<file path="src/rtl/max_pool_pkg.sv">
`default_nettype none
// ============================================================================
// Module   : max_pool_pkg
// Brief    : Shared encodings and width helper for the max-pool item packer.
// Revision : 1.0 - initial release
// ============================================================================
package max_pool_pkg;

    localparam logic [1:0] STEP_1   = 2'b00;
    localparam logic [1:0] STEP_2   = 2'b01;
    localparam logic [1:0] STEP_4   = 2'b10;
    localparam logic [1:0] STEP_RSV = 2'b11;

    localparam logic [0:0] ST_RUN   = 1'b0;
    localparam logic [0:0] ST_FLUSH = 1'b1;

    // Ceiling log2; value 1 yields 0.
    function automatic int unsigned clogb2(input int unsigned value);
        int unsigned bits;
        bits = 0;
        for (int unsigned v = value - 1; v > 0; v = v >> 1) begin
            bits++;
        end
        return bits;
    endfunction

endpackage
`default_nettype wire

</file>
<file path="src/rtl/max_pool_item_compactor.sv">
`default_nettype none
// ============================================================================
// Module   : max_pool_item_compactor
// Brief    : Gathers the selected items of an (N+1)-item group into the low
//            lanes in ascending index order and reports how many were taken.
// Revision : 1.0 - initial release
// ============================================================================
module max_pool_item_compactor #(
    parameter int N  = 4,
    parameter int W  = 8,
    parameter int CW = 4
) (
    input  logic [(N+1)*W-1:0] i_items,
    input  logic [N:0]         i_mask,
    output logic [(N+1)*W-1:0] o_items,
    output logic [CW-1:0]      o_count
);

    // Running popcount of the mask gives each kept item its output lane.
    always_comb begin
        o_items = '0;
        o_count = '0;
        for (int i = 0; i <= N; i++) begin
            if (i_mask[i]) begin
                o_items[o_count*W +: W] = i_items[i*W +: W];
                o_count = o_count + CW'(1);
            end
        end
    end

endmodule
`default_nettype wire

</file>
<file path="src/rtl/max_pool_item_packer.sv">
`default_nettype none
// ============================================================================
// Module   : max_pool_item_packer
// Brief    : Selects stride-valid items from each (N+1)-item pooling group and
//            packs them densely into N-item output beats via a residual buffer.
//            Optional sticky error output enabled by MAX_POOL_PACKER_ERR_EN.
// Revision : 1.0 - initial release
// ============================================================================
module max_pool_item_packer
    import max_pool_pkg::*;
#(
    parameter int FEATURE_N_PER_CLK  = 4,
    parameter int FEATURE_DATA_WIDTH = 8,
    parameter int SIMULATION_DELAY   = 1
) (
    input  logic                                                  clk,
    input  logic                                                  rst,
    input  logic [1:0]                                            step_type,
    input  logic [(FEATURE_N_PER_CLK+1)*FEATURE_DATA_WIDTH-1:0]   s_axis_data,
    input  logic [(FEATURE_N_PER_CLK+1)*FEATURE_DATA_WIDTH/8-1:0] s_axis_keep,
    input  logic [2:0]                                            s_axis_user,
    input  logic                                                  s_axis_last,
    input  logic                                                  s_axis_valid,
    output logic                                                  s_axis_ready,
    output logic [FEATURE_N_PER_CLK*FEATURE_DATA_WIDTH-1:0]       m_axis_data,
    output logic [FEATURE_N_PER_CLK*FEATURE_DATA_WIDTH/8-1:0]     m_axis_keep,
    output logic [2:0]                                            m_axis_user,
    output logic                                                  m_axis_last,
    output logic                                                  m_axis_valid,
    input  logic                                                  m_axis_ready
`ifdef MAX_POOL_PACKER_ERR_EN
    ,
    output logic                                                  err_sticky
`endif
);

    localparam int c_N  = FEATURE_N_PER_CLK;
    localparam int c_W  = FEATURE_DATA_WIDTH;
    localparam int c_B  = c_W / 8;
    localparam int c_CW = int'(clogb2(2 * c_N + 1));
    localparam logic [c_CW-1:0] c_N_CNT = c_CW'(c_N);
    localparam bit c_cfg_ok = (c_N >= 2) && ((c_N & (c_N - 1)) == 0) &&
                              (c_W > 0) && ((c_W % 8) == 0) && (SIMULATION_DELAY >= 0);

    generate
        if (!c_cfg_ok) begin : g_cfg_check
            $error("max_pool_item_packer: illegal parameter combination");
        end
    endgenerate

    logic [0:0]               r_state;
    logic [0:0]               w_state_nxt;
    logic [c_N*c_W-1:0]       r_res;
    logic [c_CW-1:0]          r_res_cnt;
    logic [2:0]               r_hold_user;
    logic                     r_m_valid;
    logic [c_N*c_W-1:0]       r_m_data;
    logic [c_N*c_B-1:0]       r_m_keep;
    logic [2:0]               r_m_user;
    logic                     r_m_last;

    logic [c_N:0]             w_sel_mask;
    logic [(c_N+1)*c_W-1:0]   w_new_items;
    logic [c_CW-1:0]          w_new_cnt;
    logic [2*c_N*c_W-1:0]     w_new_ext;
    logic [2*c_N*c_W-1:0]     w_res_ext;
    logic [2*c_N*c_W-1:0]     w_comb;
    logic [c_CW-1:0]          w_total;
    logic                     w_slot_free;
    logic                     w_s_ready;
    logic                     w_in_hs;
    logic                     w_produce;
    logic [c_N*c_W-1:0]       w_emit_data;
    logic [c_CW-1:0]          w_emit_cnt;
    logic [c_N*c_B-1:0]       w_emit_keep;
    logic                     w_emit_last;
    logic [2:0]               w_emit_user;
    logic [c_N*c_W-1:0]       w_res_nxt;
    logic [c_CW-1:0]          w_res_cnt_nxt;
    logic [2:0]               w_hold_user_nxt;

    assign w_slot_free = !r_m_valid || m_axis_ready;
    assign w_s_ready   = (r_state == ST_RUN) && w_slot_free;
    assign w_in_hs     = s_axis_valid && w_s_ready;

    // An item is kept when its stride position qualifies and its first keep byte is set.
    always_comb begin
        w_sel_mask = '0;
        for (int i = 0; i <= c_N; i++) begin
            case (step_type)
                STEP_2:           w_sel_mask[i] = s_axis_keep[i*c_B] && ((i % 2) == 1);
                STEP_4:           w_sel_mask[i] = s_axis_keep[i*c_B] && ((i % 4) == 3);
                STEP_1, STEP_RSV: w_sel_mask[i] = s_axis_keep[i*c_B];
            endcase
        end
    end

    max_pool_item_compactor #(
        .N  (c_N),
        .W  (c_W),
        .CW (c_CW)
    ) u_compactor (
        .i_items (s_axis_data),
        .i_mask  (w_sel_mask),
        .o_items (w_new_items),
        .o_count (w_new_cnt)
    );

    // Combined stream: residual items in the low lanes, new items directly after.
    always_comb begin
        w_res_ext = '0;
        for (int i = 0; i < c_N; i++) begin
            if (i < int'(r_res_cnt)) begin
                w_res_ext[i*c_W +: c_W] = r_res[i*c_W +: c_W];
            end
        end
        w_new_ext = {{((c_N - 1) * c_W){1'b0}}, w_new_items};
        w_comb    = (w_new_ext << (int'(r_res_cnt) * c_W)) | w_res_ext;
    end

    assign w_total = r_res_cnt + w_new_cnt;

    always_comb begin
        w_state_nxt     = r_state;
        w_produce       = 1'b0;
        w_emit_data     = w_comb[c_N*c_W-1:0];
        w_emit_cnt      = c_N_CNT;
        w_emit_last     = 1'b0;
        w_emit_user     = s_axis_user;
        w_res_nxt       = r_res;
        w_res_cnt_nxt   = r_res_cnt;
        w_hold_user_nxt = r_hold_user;
        case (r_state)
            ST_RUN: begin
                if (w_in_hs) begin
                    if (s_axis_last && (w_total <= c_N_CNT)) begin
                        w_produce     = 1'b1;
                        w_emit_cnt    = w_total;
                        w_emit_last   = 1'b1;
                        w_res_cnt_nxt = '0;
                    end else if (s_axis_last) begin
                        // Overflow on the last group: the remainder leaves in one extra beat.
                        w_produce       = 1'b1;
                        w_res_nxt       = w_comb[2*c_N*c_W-1 -: c_N*c_W];
                        w_res_cnt_nxt   = w_total - c_N_CNT;
                        w_hold_user_nxt = s_axis_user;
                        w_state_nxt     = ST_FLUSH;
                    end else if (w_total >= c_N_CNT) begin
                        w_produce     = 1'b1;
                        w_res_nxt     = w_comb[2*c_N*c_W-1 -: c_N*c_W];
                        w_res_cnt_nxt = w_total - c_N_CNT;
                    end else begin
                        w_res_nxt     = w_comb[c_N*c_W-1:0];
                        w_res_cnt_nxt = w_total;
                    end
                end
            end
            ST_FLUSH: begin
                if (w_slot_free) begin
                    w_produce     = 1'b1;
                    w_emit_data   = r_res;
                    w_emit_cnt    = r_res_cnt;
                    w_emit_last   = 1'b1;
                    w_emit_user   = r_hold_user;
                    w_res_cnt_nxt = '0;
                    w_state_nxt   = ST_RUN;
                end
            end
            default: w_state_nxt = ST_RUN;
        endcase
    end

    always_comb begin
        w_emit_keep = '0;
        for (int b = 0; b < c_N * c_B; b++) begin
            w_emit_keep[b] = (b / c_B) < int'(w_emit_cnt);
        end
    end

    always_ff @(posedge clk) begin
        if (rst) begin
            r_state <= ST_RUN;
        end else begin
            r_state <= w_state_nxt;
        end
    end

    always_ff @(posedge clk) begin
        if (rst) begin
            r_res       <= '0;
            r_res_cnt   <= '0;
            r_hold_user <= '0;
            r_m_valid   <= 1'b0;
            r_m_data    <= '0;
            r_m_keep    <= '0;
            r_m_user    <= '0;
            r_m_last    <= 1'b0;
        end else begin
            r_res       <= w_res_nxt;
            r_res_cnt   <= w_res_cnt_nxt;
            r_hold_user <= w_hold_user_nxt;
            if (w_produce) begin
                r_m_valid <= 1'b1;
                r_m_data  <= w_emit_data;
                r_m_keep  <= w_emit_keep;
                r_m_user  <= w_emit_user;
                r_m_last  <= w_emit_last;
            end else if (m_axis_ready) begin
                r_m_valid <= 1'b0;
            end
        end
    end

    assign s_axis_ready = w_s_ready;
    assign m_axis_valid = r_m_valid;
    assign m_axis_data  = r_m_data;
    assign m_axis_keep  = r_m_keep;
    assign m_axis_user  = r_m_user;
    assign m_axis_last  = r_m_last;

`ifdef MAX_POOL_PACKER_ERR_EN
    logic r_err_sticky;
    logic w_keep_bad;

    always_comb begin
        w_keep_bad = 1'b0;
        for (int i = 0; i <= c_N; i++) begin
            if ((&s_axis_keep[i*c_B +: c_B]) != (|s_axis_keep[i*c_B +: c_B])) begin
                w_keep_bad = 1'b1;
            end
        end
    end

    always_ff @(posedge clk) begin
        if (rst) begin
            r_err_sticky <= 1'b0;
        end else if (w_in_hs && ((step_type == STEP_RSV) || w_keep_bad)) begin
            r_err_sticky <= 1'b1;
        end
    end

    assign err_sticky = r_err_sticky;
`endif

endmodule
`default_nettype wire

</file>
<file path="config.mk">
export PLATFORM = ihp-sg13g2
export DESIGN_NAME = max_pool_item_packer
export DESIGN_NICKNAME = d
export VERILOG_FILES = /design/src/rtl/max_pool_pkg.sv /design/src/rtl/max_pool_item_compactor.sv /design/src/rtl/max_pool_item_packer.sv
export SDC_FILE = /design/constraint.sdc
export NUM_CORES = 1
export LEC_CHECK = 0
export ABC_AREA = 1
export BUFFER_PORTS_ARGS = -buffer_cell sg13g2_buf_2
export CAP_MARGIN = 40
export CORE_MARGIN = 24
export CORE_UTILIZATION = 54
export CTS_BUF_LIST = sg13g2_buf_8
export DETAILED_ROUTE_END_ITERATION = 12
export MAX_ROUTING_LAYER = Metal4
export PLACE_DENSITY_LB_ADDON = 0.08
export SETUP_SLACK_MARGIN = 0.02
export SYNTH_ARGS = -nofsm -noshare
export SYNTH_HDL_FRONTEND = slang
export SYNTH_HIERARCHICAL = 1
export SYNTH_SLANG_ARGS = --single-unit
</file>
<file path="constraint.sdc">
create_clock -name clk -period 8.4 [get_ports clk]
set_clock_uncertainty 0.2 [all_clocks]
set_input_delay 1.26 -clock clk [delete_from_list [all_inputs] [get_ports clk]]
set_output_delay 1.26 -clock clk [all_outputs]
set_load 0.03 [all_outputs]
</file>
-- After elaboration in Yosys (flattened, before gate mapping)
Index checks and enable logic that the tools add are counted.
- RAM bits: 0
- bits in registers: 81
- bits in latches: 0
- output and inout port bits: 42
- bits in read-only memories: 0
- logic and storage cells: 115
- memories kept: 0
- bits of input ports: 55
- $add $sub $neg: 10
- bitwise operators: 3
- multipliers: 0
- equal/unequal tests: 5
- divide/modulo/power cells: 0
- muxes and demuxes: 55
- magnitude comparators: 10
- reduce and logical (&&, ||, !) cells: 14
- shift-type cells: 9
- operators by type and width (cell ; number):
    bitwise mux 40 bit ; 4
    two-way mux 40 bit ; 4
    variable shift 8 x 34 -> 40 bit, first input constant ; 4
    variable part select 8 x 34 -> 40 bit ; 4
    two-way mux 32 bit ; 4
    negator 7 -> 34 bit ; 3
    bitwise OR 64 x 32 -> 64 bit ; 1
    left shift 40 x 7 -> 64 bit ; 1
    two-way mux 4 bit ; 12
    two-way mux 8 bit ; 5
    negator 4 -> 34 bit ; 1
    less-than comparator 1 x 4 -> 1 bit, first input constant ; 4
    less-than comparator 2 x 4 -> 1 bit, first input constant ; 4
    one-hot mux 4 bit (2 select lines) ; 2
    two-way mux 1 bit ; 15
    one-hot mux 1 bit (2 select lines) ; 7
    adder 4 x 1 -> 4 bit, second input constant ; 3
    two-way mux 3 bit ; 2
    adder 4 bit ; 1
    == test 2 bit, second input constant ; 2
    >= comparator 4 x 3 -> 1 bit, second input constant ; 1
    <= comparator 4 x 3 -> 1 bit, second input constant ; 1
    AND reduction 4 bit ; 1
    OR reduction 2 bit ; 2
    15 further kinds ; 18

-- Logic depth before layout (Yosys ltp)
Gate-level depths: netlist (run 1).
- word-level depth: 20
- mapped depth: 23
- depth with buffers taken out: 21

-- Hierarchy
Netlist (run 1), hierarchy kept.
- modules (own cells, without submodules) (module ; instances ; sequential area each (µm²) ; area an instance (µm²) ; cells an instance):
    max_pool_item_packer ; 1 ; 3968.1 ; 10263.1 ; 805
    max_pool_item_compactor ; 1 ; 0.0 ; 2280.4 ; 262

-- Least setup slack after synthesis (run 1)
No wires, ideal clock.
- kind: in2reg
- from: in step_type[0]
- to: reg r_m_data[24], in the netlist m_axis_data[24]
- data required time: 8.062 ns
- arrival time: 3.185 ns
- cell stages on the path: 21
- path buffers: 4
- library setup time: 0.138 ns
- setup slack: 4.877 ns
- cells stage by stage: xor2_1 > nor2b_1 > inv_1 > nand2_1 > a21oi_2 > nor2_2 > buf_8 > xnor2_1 > nand2_1 > inv_1 > a21oi_1 > nand2_1 > nand2_1 > nor2_1 > nand2_2 > inv_2 > buf_8 > nor2b_2 > buf_4 > buf_4 > a221oi_1
- elaborated cells between the ends (all ways): 54
- those cells by class: add/sub (9); order compare (2); eq/ne (3); shift (9); mux (25); bitwise (1); reduce/logical (5)
- RTL lines (element ; line ; source):
    start, declared ; max_pool_item_packer.sv:18 ; input logic [1:0] step_type,
    == test 2 bit, or another cell as far along ; max_pool_item_packer.sv:90 ; case (step_type)
    OR reduction 2 bit (no line) ; -- ;
    one-hot mux 1 bit (2 select lines) (*) ; max_pool_item_packer.sv:90 ;
    net w_sel_mask[2] ; max_pool_item_packer.sv:62 ; logic [c_N:0] w_sel_mask;
    two-way mux 4 bit (*) ; max_pool_item_compactor.sv:24 ; if (i_mask[i]) begin
    adder 4 x 1 -> 4 bit ; max_pool_item_compactor.sv:26 ; o_count = o_count + CW'(1);
    two-way mux 4 bit (*) ; max_pool_item_compactor.sv:24 ;
    adder 4 x 1 -> 4 bit ; max_pool_item_compactor.sv:26 ;
    two-way mux 4 bit (*) ; max_pool_item_compactor.sv:24 ;
    net w_new_cnt[1] ; max_pool_item_packer.sv:64 ; logic [c_CW-1:0] w_new_cnt;
    adder 4 bit (*) ; max_pool_item_packer.sv:121 ; assign w_total = r_res_cnt + w_new_cnt;
    >= comparator 4 x 3 -> 1 bit ; max_pool_item_packer.sv:148 ; end else if (w_total >= c_N_CNT) begin
    two-way mux 1 bit ; max_pool_item_packer.sv:148 ;
    two-way mux 1 bit ; max_pool_item_packer.sv:141 ; end else if (s_axis_last) begin
    two-way mux 1 bit (*) ; max_pool_item_packer.sv:136 ; if (s_axis_last && (w_total <= c_N_CNT)) begin
    two-way mux 1 bit (*) ; max_pool_item_packer.sv:135 ; if (w_in_hs) begin
    one-hot mux 1 bit (2 select lines) (*) ; max_pool_item_packer.sv:133 ; case (r_state)
    end signal, assigned ; max_pool_item_packer.sv:204 ; r_m_data <= w_emit_data;
    end, declared ; max_pool_item_packer.sv:57 ; logic [c_N*c_W-1:0] r_m_data;
Mark *: on every way through the listed nets, which the timed path passes. The rest lies on a longest branch.
A chain may end at the register's enable or synchronous reset.

-- Worst setup path in the final report (run 1)
- from: in step_type[0]
- to: reg r_m_data[9], in the netlist m_axis_data[9]
- word-level cells in the longest chain between the ends: 19
- elaborated cells between the ends (all ways): 54
- those cells by class: add/sub (9); order compare (2); eq/ne (3); shift (9); mux (25); bitwise (1); reduce/logical (5)
- RTL lines (element ; line):
    == test 2 bit, or another cell as far along ; max_pool_item_packer.sv:90
    OR reduction 2 bit (no line) ; --
    one-hot mux 1 bit (2 select lines) (*) ; max_pool_item_packer.sv:90
    net w_sel_mask[0] ; max_pool_item_packer.sv:62
    two-way mux 1 bit (*) ; max_pool_item_compactor.sv:24
    adder 1 x 1 -> 2 bit ; max_pool_item_compactor.sv:26
    two-way mux 4 bit (*) ; max_pool_item_compactor.sv:24
    adder 4 x 1 -> 4 bit ; max_pool_item_compactor.sv:26
    (+5 left out) ; --
    net w_new_cnt[0] ; max_pool_item_packer.sv:64
    adder 4 bit (*) ; max_pool_item_packer.sv:121
    >= comparator 4 x 3 -> 1 bit ; max_pool_item_packer.sv:148
    two-way mux 1 bit ; max_pool_item_packer.sv:148
    two-way mux 1 bit ; max_pool_item_packer.sv:141
    two-way mux 1 bit (*) ; max_pool_item_packer.sv:136
    two-way mux 1 bit (*) ; max_pool_item_packer.sv:135
    one-hot mux 1 bit (2 select lines) (*) ; max_pool_item_packer.sv:133
Marked as above.

==> results.json, run 1 <==
{
  "status": "complete, but fails checks",
  "violations": "fanout limit",
  "drive_above_1_share": 0.111,
  "cts-hold-fix-buffers": 0,
  "crit_buf_inv": 6,
  "critPathMaxStageDelay_ns": 0.30,
  "overflow": 0,
  "antenna_found_initial": 0,
  "drtAntennaViolNets": 0,
  "drtPass1Iterations": 5,
  "cp-end-kind": "flop",
  "worst_slew_pin_slew_ns": 0.411,
  "fp-row-count": 39,
  "initialDrtViolationCount": 477,
  "cts_tree": "done",
  "totalWireLength_um": 30300,
  "synth_ff_type": "dfrbpq_1",
  "cts_setup_buffers": 0,
  "design_area_um2": 14400,
  "drc": 0,
  "max-slew-margin-rel": 0.836,
  "cellPowerDensity_nw_per_um2": 86.2,
  "die_area_um2": 40200,
  "cap_viol_max_count": 0,
  "yosys.area.top_type": "dfrbpq_1",
  "start_util": 0.559,
  "finalSetupViolCount": 0,
  "critical_path.max_fanout": 8,
  "globalplace.congestion": 0.737,
  "track_usage": 0.142,
  "fin_nets": 1343,
  "portBuffers": 96,
  "grt_pass1_vias": 7601,
  "netlist_top_cells_area": "dfrbpq_1, nor2_1, o21ai_1",
  "via_per_inst": 5.86,
  "dp_hpwl_um": 25700,
  "vias": 7618,
  "synthCells": 1067,
  "root_buffer": "buf_8",
  "ys_warn_count": 4,
  "pin_count": 97,
  "path_clk_slew_ns": 0.03,
  "place_ws_ns": 3.92,
  "p_switching_mw": 0.381,
  "p_int_mw": 0.858,
  "crit_path_start_kind": "primary input",
  "dpl.cell_count": 1269,
  "nWellTaps": 0,
  "ctsHtreeMaxLevel": 4,
  "p_leak_nw": 546,
  "rsz0062_at_grt": "false",
  "report.final.hold_viol_count": 0,
  "max_freq_mhz": 234,
  "cp_common_cell": "nand2_2",
  "ir_drop_mv": 1.37,
  "hp-class": "reg -> reg",
  "crit_path_top_delay_cell": "nor2b_1",
  "crit_family": "simple AND/OR/NAND/NOR gates",
  "fin_cells": 1301,
  "p_comb_frac": 0.301,
  "synth_top_area_share": 0.316,
  "wl_per_cell_um": 23.3,
  "layout_setup_ws_ns": 4.13,
  "cts_resized": 0,
  "cp.arrival_ns": 4.17,
  "die_h_um": 200,
  "worst_hold_slack_ns": 0.0934,
  "dpl_cell_area_um2": 13900,
  "power_mw": 1.24,
  "drv_slew": 0,
  "ys_ff_latch": 81,
  "pwr-share-seq": 0.491,
  "clk_latency_ns": 0.23,
  "worstPathRequired_ns": 8.30,
  "cp_cell_sequence": "buf_2 -> xor2_1 -> nor2b_1 -> xor2_1 -> nand2_2 -> nand2_2 -> buf_1 -> nand2_2 -> nand2_2 -> xnor2_1 -> nand2_2 -> o21ai_1 -> nand2_1 -> nand3_1 -> nand2_2 -> nand2_2 -> inv_2 -> nor2b_2 -> buf_1 -> buf_1 -> buf_1 -> a221oi_1",
  "syn2layout_area_growth_pct": 14.5,
  "crit_type": "in -> reg",
  "clk_path_buf_depth": 2,
  "clockPowerShare": 0.208,
  "fill_cells": 1318,
  "grt_max_degree": 17,
  "utilization": 0.640,
  "insertedDiodeCount": 0,
  "swShare": 0.307,
  "die_width_um": 200,
  "core-area_um2": 22400,
  "avgSynthCellArea_um2": 11.8,
  "timing.final.crit_share": 0.509,
  "cts.sinks": 81,
  "cts_buffers": 17,
  "grt_pass1_wl_um": 48300,
  "ys_types": 33,
  "ys_seq_area_frac": 0.316,
  "drv_fanout": 1,
  "tns_ns": 0,
  "period_needed_ns": 4.27,
  "synth_area_um2": 12500
}
[layer usage]
layer   vias to the layer above  wire length [µm]  global-route usage
Metal1                     3988                 -                   -
Metal2                     3344             15300               0.255
Metal3                      286             13400               0.163
Metal4                        0              1600             0.00278
Metal5                        -                 0                   -
[area by class of cell]
type	instances	area, µm²	share of cell area
clock buffer	17	401	0.0279
clock inverter	15	81.6	0.00568
inverter	152	856	0.0596
multi-input combinational	758	6870	0.478
sequential	81	3970	0.276
tie	82	595	0.0414
timing repair buffer	196	1600	0.111
[flip-flops by register name, summed over array words and instances, names as in the netlist, 3 cells and up]
name         count
r_res           32
m_axis_user      3
m_axis_keep      4
r_hold_user      3
r_res_cnt        4
m_axis_data     32
[power by group through the flow]
| stage | combinational [mW] | clock, mW | sequential [mW] |
|---|---|---|---|
| after floorplan | 0.247 | 0 | 0.633 |
| after global placement | 0.365 | 0 | 0.611 |
| after detailed placement | 0.369 | 0 | 0.613 |
| after CTS | 0.370 | 0.261 | 0.608 |
| after global routing | 0.416 | 0.275 | 0.612 |
| final | 0.373 | 0.258 | 0.608 |
[cells by family (layout without fill, tap and decap cells)]
logic type	count (synthesis)	in the layout	share of synthesized area
AOI/OAI and AO/OA	259	259	0.212
muxes	5	5	0.00723
other	2	82	0.00116
DFF	81	81	0.316
buffers and inverters	226	380	0.135
and+or+nand+nor	485	485	0.317
xor gates and xnor gates	9	9	0.0104
[synth_stat cells, types with 5 or more instances]
library cell / count
nor2_1: 147
inv_1: 146
nand2_1: 140
o21ai_1: 115
dfrbpq_1: 81
nor3_1: 64
a21oi_1: 62
nand3_1: 46
a221oi_1: 42
a22oi_1: 35
buf_1: 35
nand4_1: 25
nor2b_1: 21
nand2b_1: 17
buf_2: 15
nand2_2: 14
buf_4: 13
buf_8: 11
nor2_2: 6
xnor2_1: 6
mux2_1: 5
[worst min-delay path, cell delays in order (launching register included)]
cell,delay [ns]
dfrbpq_1,0.17
inv_1,0.03
a21oi_1,0.05
[placed cells by master (no fill, tap or decap), types with 3 or more instances in the layout]
cell      netlist  routed
nand3_1        46      46
dfrbpq_1       81      81
nand2b_1       17      17
nand2_2        14      14
nor2b_1        21      21
inv_1         146     161
nor3_1         64      64
a22oi_1        35      35
buf_2          15      96
tiehi           1      81
nor2_2          6       6
a221oi_1       42      42
buf_8          11      17
xnor2_1         6       6
mux2_1          5       5
a21oi_2         3       3
buf_1          35     100
a21oi_1        62      62
nand4_1        25      25
xor2_1          3       3
nand2_1       140     140
nor2_1        147     147
o21ai_1       115     115
inv_2           3       3
[path summary, 6_finish.rpt]
| check | end | cells past startpoint | startpoint | slack [ns] |
|---|---|---|---|---|
| worst min register to register | r_hold_user[1] | 2 | r_hold_user[1] | 0.09 |
| worst min-delay path | r_hold_user[1] | 2 | r_hold_user[1] | 0.09 |
| worst max-delay path | m_axis_data[9] | 22 | step_type[0] | 4.13 |
| worst max register to register | m_axis_data[9] | 14 | r_res_cnt[1] | 6.08 |
(Power assumes the default switching activity.)
==> inputs of run 2 (changes only) <==
clock period = 3.4 ns   (was 8.4 ns; I/O delays follow)
==> run 2 against run 1 <==
The flow still finishes with violations (fanout limit); count of clock-buffer cells in the layout unchanged; design area increased by 0.95%; combinational power increased to 2.5 times the previous value; sequential power rose by 150%; largest cell class unchanged.
==> results.json, run 2 (synthesis results as in run 1) <==
{
  "finalSetupViolCount": 0,
  "syn2layout_area_growth_pct": 15.6,
  "grt_max_degree": 17,
  "utilization": 0.647,
  "dpl.cell_count": 1285,
  "worstPathRequired_ns": 3.31,
  "critPathMaxStageDelay_ns": 0.22,
  "grt_pass1_vias": 7520,
  "drv_slew": 0,
  "fin_nets": 1359,
  "die_width_um": 200,
  "drive_above_1_share": 0.112,
  "wl_metal4_um": 1510,
  "initialDrtViolationCount": 661,
  "route.metal3.wl_um": 13700,
  "wl_per_cell_um": 23.3,
  "crit_type": "in -> reg",
  "cts_setup_buffers": 0,
  "place_ws_ns": 0.215,
  "crit_path_top_delay_cell": "nor2b_1",
  "die_h_um": 200,
  "portBuffers": 96,
  "antenna_found_initial": 0,
  "path_clk_slew_ns": 0.03,
  "cts.sinks": 81,
  "layout_setup_ws_ns": 0.401,
  "cts_resized": 0,
  "cp-end-kind": "flop",
  "nWellTaps": 0,
  "max-slew-margin-rel": 0.836,
  "pwr-share-seq": 0.488,
  "totalWireLength_um": 30700,
  "status": "complete, but fails checks",
  "p_comb_frac": 0.304,
  "p_leak_nw": 547,
  "cp.arrival_ns": 2.91,
  "rsz0062_at_grt": "false",
  "p_int_mw": 2.13,
  "drtPass1Iterations": 4,
  "pin_count": 97,
  "design_area_um2": 14500,
  "tns_ns": 0,
  "worst_hold_slack_ns": 0.0882,
  "wl_metal2_um": 15500,
  "max_freq_mhz": 333,
  "overflow": 0,
  "layout_commonest_cell": "inv_1",
  "fp-row-count": 39,
  "fill_cells": 1282,
  "power_mw": 3.08,
  "drc": 0,
  "worst_slew_pin_slew_ns": 0.411,
  "p_switching_mw": 0.952,
  "final_cell_mix": "inv_1, nor2_1, nand2_1, o21ai_1, buf_1",
  "period_needed_ns": 3.00,
  "track_usage": 0.144,
  "cts-hold-fix-buffers": 0,
  "core-area_um2": 22400,
  "vias": 7701,
  "report.final.hold_viol_count": 0,
  "cts_buffers": 17,
  "hp-class": "reg -> reg",
  "crit_path_start_kind": "primary input",
  "via_per_inst": 5.85,
  "dp_hpwl_um": 25900,
  "cts_tree": "done",
  "clk_path_buf_depth": 2,
  "swShare": 0.309,
  "timing.final.crit_share": 0.882,
  "insertedDiodeCount": 0,
  "crit_family": "simple AND/OR/NAND/NOR gates",
  "start_util": 0.559,
  "critical_path.max_fanout": 8,
  "grt_pass1_wl_um": 48300,
  "clk_latency_ns": 0.23,
  "root_buffer": "buf_8",
  "drv_fanout": 1,
  "ir_drop_mv": 3.66,
  "clockPowerShare": 0.207,
  "die_area_um2": 40200,
  "crit_buf_inv": 6,
  "cp_cell_sequence": "buf_2 -> xor2_1 -> nor2b_1 -> inv_1 -> nand2_1 -> a21oi_2 -> nor2_2 -> buf_1 -> buf_1 -> buf_1 -> nand4_1 -> nand2_1 -> inv_1 -> o21ai_1 -> nor2_1 -> a21o_1 -> nand2_1 -> o21ai_1 -> nor2_1 -> nor3_1 -> nor2_1",
  "dpl_cell_area_um2": 14000,
  "cap_viol_max_count": 0,
  "fin_cells": 1317,
  "ctsHtreeMaxLevel": 4,
  "cellPowerDensity_nw_per_um2": 212,
  "drtAntennaViolNets": 0,
  "violations": "fanout limit",
  "globalplace.congestion": 0.750
}
-- run 2: cell type report --
class | instances | area [µm²] | share of cell area
Multi-Input combinational cell | 758 | 6870 | 0.474
Sequential cell | 81 | 3970 | 0.274
Timing Repair Buffer | 212 | 1730 | 0.119
Inverter | 152 | 856 | 0.0591
Tie cell | 82 | 595 | 0.0410
Clock buffer | 17 | 401 | 0.0276
Clock inverter | 15 | 81.6 | 0.00563
-- run 2: power groups by stage --
stage | Sequential (mW) | Clock, mW | Combinational, mW
final | 1.50 | 0.639 | 0.938
after floorplan | 1.56 | 0 | 0.609
after detailed placement | 1.52 | 0 | 0.925
after CTS | 1.51 | 0.652 | 0.929
after global placement | 1.51 | 0 | 0.918
after global routing | 1.51 | 0.690 | 1.04
-- run 2: layer usage --
layer / GRT usage / vias up / share of wire
Metal5: - / - / 0
Metal4: 0.00233 / 0 / 0.049
Metal3: 0.165 / 266 / 0.45
Metal2: 0.259 / 3406 / 0.50
Metal1: - / 4029 / -
-- run 2: worst paths after layout --
kind | end | cells past startpoint | slack [ns] | start
max | r_res[24] | 21 | 0.40 | step_type[0]
min | r_hold_user[2] | 2 | 0.09 | r_hold_user[2]
max reg2reg | r_res[19] | 11 | 1.42 | r_res_cnt[0]
min reg2reg | r_hold_user[2] | 2 | 0.09 | r_hold_user[2]
-- run 2: worst min-delay path, stage by stage, from the launching register on --
cell and delay (ns):
dfrbpq_1 0.17, inv_1 0.03, a21oi_1 0.05
==> inputs of run 3 (changes only) <==
MAX_ROUTING_LAYER = unset   (was Metal4)
==> run 3 against run 2 <==
The flow still finishes with violations (fanout limit); global-route usage down 4.0 points; via count about the same; design area unchanged; cell count unchanged; hold slack about the same; critical path depth unchanged; flip-flop and latch count unchanged; sequential share of layout area unchanged; combinational power about the same; count of clock-buffer cells in the layout unchanged.
==> results.json, run 3 (synthesis results as in run 1) <==
{
  "finalSetupViolCount": 0,
  "critical_path.max_fanout": 8,
  "syn2layout_area_growth_pct": 15.6,
  "grt_pass1_vias": 7479,
  "violations": "fanout limit",
  "grt_max_degree": 17,
  "crit_path_start_kind": "primary input",
  "cap_viol_max_count": 0,
  "clk_latency_ns": 0.23,
  "dpl_cell_area_um2": 14000,
  "die_h_um": 200,
  "root_buffer": "buf_8",
  "drc": 0,
  "drtAntennaViolNets": 0,
  "drv_slew": 0,
  "drive_above_1_share": 0.112,
  "fill_cells": 1282,
  "insertedDiodeCount": 0,
  "die_area_um2": 40200,
  "hp-class": "reg -> reg",
  "antenna_found_initial": 0,
  "worst_hold_slack_ns": 0.0885,
  "portBuffers": 96,
  "totalWireLength_um": 30700,
  "cp.arrival_ns": 2.90,
  "worstPathRequired_ns": 3.31,
  "vias": 7705,
  "cts_setup_buffers": 0,
  "period_needed_ns": 2.99,
  "fp-row-count": 39,
  "dp_hpwl_um": 25900,
  "via_per_inst": 5.85,
  "cp-end-kind": "flop",
  "seqCellArea_um2": 3970,
  "cts_resized": 0,
  "path_clk_slew_ns": 0.03,
  "tns_ns": 0,
  "cts.sinks": 81,
  "power_mw": 3.08,
  "multi_input_area_um2": 6870,
  "cellPowerDensity_nw_per_um2": 213,
  "pin_count": 97,
  "die_width_um": 200,
  "rsz0062_at_grt": "false",
  "cts_buffers": 17,
  "wl_per_cell_um": 23.3,
  "globalplace.congestion": 0.598,
  "design_area_um2": 14500,
  "worst_slew_pin_slew_ns": 0.399,
  "clk_path_buf_depth": 2,
  "final_cell_mix": "inv_1, nor2_1, nand2_1, o21ai_1, buf_1",
  "timing.final.crit_share": 0.880,
  "max_freq_mhz": 334,
  "initialDrtViolationCount": 643,
  "overflow": 0,
  "drv_fanout": 1,
  "layout_commonest_cell": "inv_1",
  "core-area_um2": 22400,
  "crit_type": "in -> reg",
  "drtPass1Iterations": 5,
  "start_util": 0.559,
  "fin_nets": 1359,
  "nWellTaps": 0,
  "max-slew-margin-rel": 0.841,
  "ir_drop_mv": 3.65,
  "ctsHtreeMaxLevel": 4,
  "cts-hold-fix-buffers": 0,
  "cts_tree": "done",
  "grt_pass1_wl_um": 48200,
  "report.final.hold_viol_count": 0,
  "p_leak_nw": 547,
  "track_usage": 0.104,
  "status": "complete, but fails checks"
}
-- run 3: cell counts in the layout (fill, tap and decap cells not counted) --
No cell type changed its count.
-- run 3: through the flow --
stage | worst slack (ns) | utilization | std cells
global placement | 0.316 | 0.625 | 1285
floorplan | 0.627 | - | 1147
global route | 0.144 | 0.647 | 1317
finish | 0.407 | 0.647 | 1317
detailed placement | 0.215 | 0.625 | 1285
CTS | 0.447 | 0.647 | 1317
-- run 3: path summary, 6_finish.rpt --
check                 start               to  slack, ns  depth (start not counted)
max reg2reg    r_res_cnt[0]  m_axis_data[25]       1.42                         11
min          r_hold_user[2]   r_hold_user[2]       0.09                          2
max            step_type[0]        r_res[24]       0.41                         21
min reg2reg  r_hold_user[2]   r_hold_user[2]       0.09                          2
-- run 3: critical path: stages --
cell and delay (ns):
buf_2 0.07, xor2_1 0.12, nor2b_1 0.22, inv_1 0.14, nand2_1 0.15, a21oi_2 0.11, nor2_2 0.13, buf_1 0.17
buf_1 0.19, buf_1 0.18, nand4_1 0.13, nand2_1 0.06, inv_1 0.05, o21ai_1 0.12, nor2_1 0.05, a21o_1 0.14
nand2_1 0.06, o21ai_1 0.09, nor2_1 0.08, nor3_1 0.05, nor2_1 0.06
-- run 3: cell type report --
cell class              count  share of cell area
multi-input cells         758               0.474
flip-flops and latches     81               0.274
repair buffers            212               0.119
inverters                 152              0.0591
tie cells                  82              0.0410
clock buffers              17              0.0276
clock inverters            15             0.00563
-- run 3: power breakdown --
part | internal [mW] | switching [mW] | total (mW)
Combinational | 0.299 | 0.639 | 0.937
Sequential | 1.45 | 0.0512 | 1.50
Clock | 0.377 | 0.263 | 0.641
-- run 3: per-layer routing --
metal / share of wire / track usage / vias up / wire, µm
Metal1: - / - / 4031 / -
Metal2: 0.50 / 0.259 / 3390 / 15500
Metal3: 0.44 / 0.165 / 270 / 13600
Metal4: 0.052 / 0.00211 / 14 / 1580
Metal5: 0.0029 / 0 / - / 89
